### config.mk
export PLATFORM = asap7
export DESIGN_NAME = quantum_scheduler
export DESIGN_NICKNAME = d
export VERILOG_FILES = /design/src/rtl/quantum_scheduler.sv
export SDC_FILE = /design/constraint.sdc
export NUM_CORES = 1
export LEC_CHECK = 0
export ABC_AREA = 1
export BUFFER_PORTS_ARGS = -buffer_cell BUFx2_ASAP7_75t_R
export CAP_MARGIN = 20
export CORE_UTILIZATION = 29
export CORNER = BC
export CTS_CLUSTER_DIAMETER = 20
export CTS_CLUSTER_SIZE = 25
export DETAILED_ROUTE_END_ITERATION = 6
export GPL_ROUTABILITY_DRIVEN = 0
export PLACE_DENSITY = 0.51
export SLEW_MARGIN = 20
export SYNTH_ARGS = -nofsm -noshare
export SYNTH_HDL_FRONTEND = slang
export SYNTH_SLANG_ARGS = --single-unit
### constraint.sdc
# times in ps, capacitances in fF
create_clock -name clock -period 310 [get_ports clock]
set_input_delay 15.5 -clock clock [delete_from_list [all_inputs] [get_ports clock]]
set_output_delay 15.5 -clock clock [all_outputs]
set_load 1 [all_outputs]
### src/rtl/quantum_scheduler.sv
// Multi-process preemption timer: per-slot quantum and active bit, round-robin slot
// selection, and a one-cycle interrupt whenever the running slot expires or finishes.
module quantum_scheduler #(
    parameter int WORD_SIZE       = 32,
    parameter int NUM_PROC        = 4,
    parameter int PID_WIDTH       = 2,
    parameter int DEFAULT_QUANTUM = 16
) (
    input  logic                 clock,
    input  logic                 reset,
    input  logic [WORD_SIZE-1:0] quantum,
    input  logic [PID_WIDTH-1:0] pid_sel,
    input  logic                 FLAG_timer,
    input  logic                 FLAG_start,
    input  logic                 finish,
    input  logic                 halt,
    input  logic                 FLAG_input,
    input  logic                 FLAG_output,
    output logic                 interrupt,
    output logic [PID_WIDTH-1:0] current_pid,
    output logic [NUM_PROC-1:0]  active_mask,
    output logic                 running,
    output logic [WORD_SIZE-1:0] remaining,
    output logic [1:0]           fsm_state
);

    typedef enum logic [1:0] {
        IDLE   = 2'd0,
        RUN    = 2'd1,
        SWITCH = 2'd2
    } state_t;

    state_t               state;
    logic [WORD_SIZE-1:0] quanta [NUM_PROC];
    logic                 pause;
    logic                 finish_event;
    logic                 expiry;
    logic [PID_WIDTH-1:0] start_pid;
    logic [PID_WIDTH-1:0] next_pid;

    assign fsm_state    = state;
    assign pause        = halt | FLAG_input | FLAG_output;
    // Writing a zero quantum to the running slot retires it just like finish.
    assign finish_event = finish | (FLAG_timer && (pid_sel == current_pid) && (quantum == '0));
    assign expiry       = (remaining == WORD_SIZE'(1)) && !pause;

    always_comb begin
        start_pid = '0;
        for (int i = NUM_PROC - 1; i >= 0; i--) begin
            if (active_mask[PID_WIDTH'(i)]) start_pid = PID_WIDTH'(i);
        end
        if (active_mask[pid_sel]) start_pid = pid_sel;
    end

    // First active slot after current_pid; current_pid itself is the last candidate.
    always_comb begin : next_sel
        int   j;
        logic found;
        next_pid = current_pid;
        found    = 1'b0;
        j        = 0;
        for (int i = 1; i <= NUM_PROC; i++) begin
            j = int'(current_pid) + i;
            if (j >= NUM_PROC) j = j - NUM_PROC;
            if (!found && active_mask[PID_WIDTH'(j)]) begin
                next_pid = PID_WIDTH'(j);
                found    = 1'b1;
            end
        end
    end

    always_ff @(posedge clock or negedge reset) begin
        if (!reset) begin
            state       <= IDLE;
            interrupt   <= 1'b0;
            running     <= 1'b0;
            current_pid <= '0;
            active_mask <= '0;
            remaining   <= '0;
            for (int i = 0; i < NUM_PROC; i++) quanta[i] <= WORD_SIZE'(DEFAULT_QUANTUM);
        end else begin
            interrupt <= 1'b0;
            if (FLAG_timer) begin
                quanta[pid_sel]      <= quantum;
                active_mask[pid_sel] <= (quantum != '0);
            end
            case (state)
                IDLE: begin
                    if (FLAG_start && (active_mask != '0)) begin
                        current_pid <= start_pid;
                        remaining   <= quanta[start_pid];
                        running     <= 1'b1;
                        state       <= RUN;
                    end
                end
                RUN: begin
                    if (!pause && (remaining != '0)) remaining <= remaining - WORD_SIZE'(1);
                    if (finish_event) begin
                        // Placed after the FLAG_timer write so the clear always wins.
                        active_mask[current_pid] <= 1'b0;
                        interrupt                <= 1'b1;
                        running                  <= 1'b0;
                        state                    <= SWITCH;
                    end else if (expiry) begin
                        interrupt <= 1'b1;
                        running   <= 1'b0;
                        state     <= SWITCH;
                    end
                end
                SWITCH: begin
                    if (active_mask != '0) begin
                        current_pid <= next_pid;
                        remaining   <= quanta[next_pid];
                        running     <= 1'b1;
                        state       <= RUN;
                    end else begin
                        state <= IDLE;
                    end
                end
                default: begin
                    running <= 1'b0;
                    state   <= IDLE;
                end
            endcase
        end
    end

endmodule

==> summary.txt, run 1 <==
Global route
  • M3 GRT Util: 0.1724
  • Vias in the first global route: 12,250
  • Largest net degree at the start of global routing: 44
  • Total GRT Usage: 0.08997
  • First-pass GRT wire length: 7658 microns
  • Gr busiest metal: M2
  • Grt M2 use: 0.2257
  • M4 usage: 0.02450
  • Total gr overflow: 0

Pwr
  • Pleak: 0.1045 uW
  • PD cells: 27,770 mW/mm^2
  • VDD IR max: 12.30 mV

Floorplan
  • Die height: 26.54 microns
  • Die Area: 704.6 sq um
  • FP Rows: 90
  • Top Ports: 84
  • Initial Utilization: 0.2933
  • Core area: 595.7 sq um
  • Die Wd: 26.54 microns

Finish
  • Antenna Cells: 0
  • Fill cells: 2,954
  • Share of cells above drive strength 1: 0.2544
  • Synthesis-to-layout area growth: 20.63%
  • Design area: 210.8 sq um
  • Final nets: 1,806

Logic synthesis
  • Most frequent cells after synthesis: AO21x1 (247), NOR2x1 (200), DFFASRHQNx1 (170)
  • Compound-Gate Fraction of Synth Area: 0.3036
  • Post-synth cell types: 35
  • Post-synth ARST share: 1.000
  • Synthesized area per cell: 0.1259 sq um
  • #FFs+latches synth: 170
  • Post-synth top area cell: DFFASRHQNx1
  • XOR/XNOR Fraction of Synth Area: 0.003672
  • Dominant synthesized flop cell: DFFASRHQNx1
  • Simple-gate share of the synthesized area: 0.2499
  • Seq/Total Area, Yosys: 0.3689
  • Post-synth top area share: 0.3689
  • Ys Warns: 1
  • Count leader, synth: AO21x1
  • Largest family of logic cells by synthesized area: compound AO/OA/AOI/OAI gates
  • Synth top area cells: DFFASRHQNx1 (37%), AO21x1 (12%), NOR2x1 (10%), AOI21x1 (8.9%), NAND2x1 (6.2%)
  • Mapped cell area: 174.7 sq um
  • Cell count after synthesis: 1,388
  • Adder-Cell Fraction of Synth Area: 0

Clock tree
  • H-tree Lvls: 4
  • Clock sink count: 170
  • # resized after CTS: 0
  • TritonCTS clock tree: built
  • Worst skew pair latency: 67 ps
  • CTS buffer count: 17
  • CTS Buffer Depth: 2
  • CTS clk-pin slew, worst paths: 14 ps
  • Root Buffer: BUFx8

Setup path
  • Crit end category: flop
  • WP data arrival: 341 ps
  • Critical path launch point type: flop
  • WP depth: 11
  • R2R depth: 11
  • Max stage delay cell, worst path: DFFASRHQNx1
  • CP Data Required Time: 367 ps
  • CP dominant cell by count: AOI21x1
  • Critical-path maximum fanout: 35
  • Setup crit start: remaining[1]$_DFFE_PN0P_
  • RR Startpoint: remaining[1]$_DFFE_PN0P_
  • Cells along the critical path: NAND2x1, NOR2x1, NAND2x1, NOR2x1, AOI21x1, AOI21x1, BUFx6f, AOI21x1, NAND2x1, AOI21x1, AOI21x1
  • Crit path buf inv count: 1
  • CP top delay family: simple AND/OR/NAND/NOR gates
  • Worst path max stage delay: 56 ps
  • WS Path Type: flop to flop

STA
  • Max_slew headroom: 0.5358
  • Final Skew: 10.98 ps
  • Final period util: 0.9161
  • Final setup vio count: 0
  • Hold Vio Cnt, Final: 0
  • Unrepaired setup endpoints after global routing: no
  • Final min period: 284.0 ps
  • Fin Setup TNS: 0 ps
  • F_max: 3.521 GHz
  • Worst-margin pin slew: 148.5 ps
  • Slew Limit Fails: 0

Drt
  • Routed WL per cell: 2.662 microns
  • Vias per cell: 7.147
  • DRC violations left: 0
  • ANT nets after route: 0
  • DR pass1 iterations: 3
  • Iter 0 DRT Violations: 270
  • Via count: 13,990
  • Final WL: 5209 microns

Min path
  • Hold Path Class: primary input to flop
  • Hold Crit Start: quantum[15]
  • Hold Crit Depth: 5

Job
  • Max Cap Violations: 0

Status
  • Outcome: complete, no violations

Place
  • I/O Buffers: 83
  • Detailed Place HPWL: 3752 microns
  • Post-DP Area: 193.0 sq um
==> where the power goes <==
group	internal [uW]	switching, uW	total, uW	leakage, uW
logic	1410	2130	3530	0.0776
registers	1020	295	1320	0.0198
clock network	595	408	1000	0.00708
==> per-stage QoR <==
| step | hold slack, ps | power [uW] | utilization | setup WS [ps] | std cells |
|---|---|---|---|---|---|
| 2_1_floorplan | -10.29 | 4155 | - | 65.64 | 1557 |
| 3_3_place_gp | 35.89 | 4792 | 0.3240 | 34.16 | 1793 |
| 3_5_place_dp | 36.66 | 4800 | 0.3240 | 34.95 | 1793 |
| 4_1_cts | 0.2347 | 5866 | 0.3538 | 30.03 | 1957 |
| 5_1_grt | 0.9478 | 6067 | 0.3538 | 15.98 | 1957 |
| 6_report | 4.024 | 5853 | 0.3538 | 26.00 | 1957 |
==> sequential cells by signal (all words and copies together), names as in the netlist <==
name	count
running	1
quanta	128
remaining	32
fsm_state	2
active_mask	4
current_pid	2
interrupt	1
==> layout make-up <==
| cell class | count | area, sq um | area share |
|---|---|---|---|
| Clock buffer | 21 | 6.124 | 0.02906 |
| Clock inverter | 11 | 2.012 | 0.009547 |
| Inverter | 134 | 5.992 | 0.02843 |
| Multi-Input combinational cell | 995 | 97.48 | 0.4625 |
| Sequential cell | 170 | 64.44 | 0.3058 |
| Tap cell | 180 | 5.249 | 0.02490 |
| Tie cell | 170 | 7.436 | 0.03528 |
| Timing Repair Buffer | 276 | 22.02 | 0.1045 |
==> final timing paths <==
path                                        endpoint  slack [ps]
setup / recovery           remaining[24]$_DFFE_PN0P_          26
max in group asynchronous  remaining[29]$_DFFE_PN0P_         228
setup reg to reg           remaining[24]$_DFFE_PN0P_          26
hold / removal               quanta[111]$_DFFE_PN0P_           4
hold reg to reg                  running$_DFFE_PN0P_          40
min in group asynchronous     quanta[39]$_DFFE_PN0P_          14
==> cell families after synthesis <==
logic type / count (synthesis)
buf+inv: 222
xor+xnor: 4
simple gates: 473
compound gates: 518
flops: 170
other cells: 1
==> tightest hold or removal path, stage by stage <==
cell and delay [ps]:
BUFx2 10, BUFx2 12, BUFx2 13, BUFx2 15, AO21x1 15
==> placed cells by master, fill, tap and decap left out, types with 2 or more instances in the layout <==
cell type and instances:
BUFx3 45, INVx5 7, NOR2x1 198, AND2x2 60, INVx1 128, BUFx2 214, AO22x1 4, XNOR2x2 2
AND4x1 3, DFFASRHQNx1 170, BUFx8 3, OR4x1 12, NOR3x1 4, NAND3x1 14, AOI21x1 133, BUFx12 2
BUFx16f 16, OR2x2 8, TIEHIx1 170, NAND2x1 123, AOI211x1 5, NOR2x2 8, BUFx6f 17, CKINVDCx5p33 3
NAND2x2 3, AO21x1 247, INVx2 5, OA21x2 52, XOR2x2 2, OAI21x1 72, AND3x1 36, AOI22x1 2
==> timing repair <==
| item | 4_1_cts | 5_1_grt |
|---|---|---|
| hold buffers | 132 | 0 |
| endpoints found under the hold margin | 183 | 0 |
| setup buffers | 0 | 0 |
==> routing by layer <==
layer,routed length (microns),vias up
M7,0,-
M5,91,0
M1,-,5156
M3,2429,805
M4,490,89
M6,0,0
M2,2197,7937
Note: power is estimated with default switching activity, not from simulation.
==> run 2: changes to the inputs <==
Settings changed: RECOVER_POWER set to 50.
==> run 2 against run 1 <==
Against the previous run: global-route usage is the same; worst hold slack lost 0.28 ps; via count shrank 0.12%; combinational power is essentially flat; flip-flop and latch count is the same; clock skew grew 0.21 ps; core utilization shrank 0.076 points; critical path depth is the same; sequential power is essentially flat; non-clock buffer count is the same.
==> summary.txt, run 2 (synthesis results as in run 1) <==
Status
  • Outcome: complete, no violations (unchanged)

Floorplan
  • Die Wd: 26.54 microns (unchanged)
  • FP Rows: 90 (unchanged)
  • Initial Utilization: 0.2933 (unchanged)
  • Die Area: 704.6 sq um (unchanged)
  • Core area: 595.7 sq um (unchanged)
  • Die height: 26.54 microns (unchanged)
  • Top Ports: 84 (unchanged)

Global route
  • Total GRT Usage: 0.08997 (unchanged)
  • Largest net degree at the start of global routing: 44 (unchanged)
  • Total gr overflow: 0 (unchanged)
  • Vias in the first global route: 12,250 (unchanged)
  • First-pass GRT wire length: 7658 microns (unchanged)

Setup path
  • Crit end category: flop (unchanged)
  • Setup crit start: remaining[1]$_DFFE_PN0P_ (unchanged)
  • Critical-path maximum fanout: 35 (unchanged)
  • WP data arrival: 341 ps (about the same)
  • WS Path Type: flop to flop (unchanged)
  • CP Data Required Time: 367 ps (about the same)
  • CP Capture Point: remaining[24]$_DFFE_PN0P_ (unchanged)
  • R2R depth: 11 (unchanged)
  • RR Startpoint: remaining[1]$_DFFE_PN0P_ (unchanged)
  • Critical path launch point type: flop (unchanged)
  • R2R Setup Slk: 26 ps (about the same)
  • Worst r2r dst: remaining[24]$_DFFE_PN0P_ (unchanged)

Clock tree
  • H-tree Lvls: 4 (unchanged)
  • CTS buffer count: 17 (unchanged)
  • CTS Buffer Depth: 2 (unchanged)
  • Worst skew pair latency: 67 ps (about the same)
  • CTS clk-pin slew, worst paths: 15 ps (was 14 ps)
  • Clock sink count: 170 (unchanged)
  • TritonCTS clock tree: built (unchanged)
  • Post-CTS setup buffers: 0 (unchanged)
  • Root Buffer: BUFx8 (unchanged)

Finish
  • Share of cells above drive strength 1: 0.2532 (was 0.2544)
  • Most flops, register: quanta (unchanged)
  • Fill cells: 2,955 (was 2,954)
  • Final nets: 1,806 (unchanged)
  • Synthesis-to-layout area growth: 20.37% (was 20.63%)
  • Design area: 210.3 sq um (was 210.8 sq um)
  • Multi-input logic area: 97.37 sq um (was 97.48 sq um)
  • Commonest non-fill, non-tap cell in the layout: AO21x1 (unchanged)
  • Top Registers: quanta (128), remaining (32), active_mask (4) (unchanged)
  • Final cell count without fillers: 1,957 (unchanged)
  • Reg area: 64.44 sq um (unchanged)
  • Most frequent cells in the layout: AO21x1 (247), BUFx2 (225), NOR2x1 (200) (was AO21x1 (247), BUFx2 (214), NOR2x1 (198))
  • Largest register FFs: 128 (unchanged)
  • Antenna Cells: 0 (unchanged)

Min path
  • Hold Path Class: primary input to flop (unchanged)

Drt
  • DR pass1 iterations: 4 (was 3)
  • ANT nets after route: 0 (unchanged)
  • DRC violations left: 0 (unchanged)
  • Via count: 13,970 (was 13,990)
  • Vias per cell: 7.138 (was 7.147)
  • Final WL: 5216 microns (was 5209 microns)
  • Routed WL per cell: 2.665 microns (was 2.662 microns)
  • Iter 0 DRT Violations: 255 (was 270)

Job
  • Max Cap Violations: 0 (unchanged)

STA
  • F_max: 3.520 GHz (was 3.521 GHz)
  • Unrepaired setup endpoints after global routing: no (unchanged)
  • Fin Setup TNS: 0 ps (unchanged)
  • Final setup vio count: 0 (unchanged)
  • Slew Limit Fails: 0 (unchanged)
  • Worst-margin pin slew: 199.7 ps (was 148.5 ps)
  • Final Skew: 11.19 ps (was 10.98 ps)
  • Final period util: 0.9164 (was 0.9161)
  • Hold Vio Cnt, Final: 0 (unchanged)
  • Max_slew headroom: 0.3760 (was 0.5358)
  • Final min period: 284.1 ps (was 284.0 ps)

Place
  • Placed Instances: 1,793 (unchanged)
  • I/O Buffers: 83 (unchanged)
  • Detailed Place HPWL: 3752 microns (unchanged)
  • Post-DP Area: 193.0 sq um (unchanged)

Pwr
  • Pleak: 0.1040 uW (was 0.1045 uW)
  • PD cells: 27,820 mW/mm^2 (was 27,770 mW/mm^2)
  • Total power: 5851 uW (was 5853 uW)
  • VDD IR max: 12.33 mV (was 12.30 mV)
run 2: cell count changes in the layout (fill, tap and decap cells not counted):
cell and change:
NOR2x2 -2, BUFx2 +11, BUFx3 -8, BUFx6f -3
NOR2x1 +2
run 2: power breakdown:
group          switching (uW)  leakage [uW]  total, uW  internal, uW
Clock                     408       0.00708       1000           595
Sequential                295        0.0198       1320          1020
Combinational            2120        0.0771       3530          1410
run 2: worst min-delay path by stage:
stage                 from                       to  cells after the start
3_3_place_gp   quantum[14]   quanta[78]$_DFFE_PN0P_                      2
5_1_grt        quantum[14]   quanta[78]$_DFFE_PN0P_                      5
3_5_place_dp   quantum[10]  quanta[106]$_DFFE_PN0P_                      2
2_1_floorplan        reset  quanta[100]$_DFFE_PN1P_                      0
4_1_cts         quantum[0]    quanta[0]$_DFFE_PN0P_                      4
6_report       quantum[15]  quanta[111]$_DFFE_PN0P_                      5
run 2: critical path, stage by stage (launching register included):
cell and delay [ps]:
DFFASRHQNx1 56, NAND2x1 23, NOR2x1 18, NAND2x1 26
NOR2x1 32, AOI21x1 16, AOI21x1 13, BUFx6f 24
AOI21x1 23, NAND2x1 10, AOI21x1 13, AOI21x1 8
run 2: timing repair:
item,in CTS,in global routing
endpoints found under the hold margin,183,0
hold buffers,132,0
resized for setup,0,0
endpoints found under the setup margin,0,0
run 2: per-stage QoR:
stage	util	hold slack, ps	worst slack [ps]
2_1_floorplan	-	-10.29	65.64
3_3_place_gp	0.3240	35.89	34.16
3_5_place_dp	0.3240	36.66	34.95
4_1_cts	0.3538	0.2347	30.03
5_1_grt	0.3530	0.9490	15.98
6_report	0.3530	3.749	25.92
run 2: area by class of cell:
type                            instances  area share
Sequential cell                       170      0.3064
Tie cell                              170     0.03536
Timing Repair Buffer                  276      0.1031
Clock buffer                           21     0.02912
Multi-Input combinational cell        995      0.4630
Clock inverter                         11    0.009567
Inverter                              134     0.02849
Tap cell                              180     0.02496
run 2: metal layers:
metal	GRT usage	vias to the layer above	wire length, microns
M7	0	-	0
M6	0	0	0
M5	0.01705	0	90
M4	0.02450	78	494
M3	0.1724	825	2443
M2	0.2257	7911	2188
M1	-	5156	-
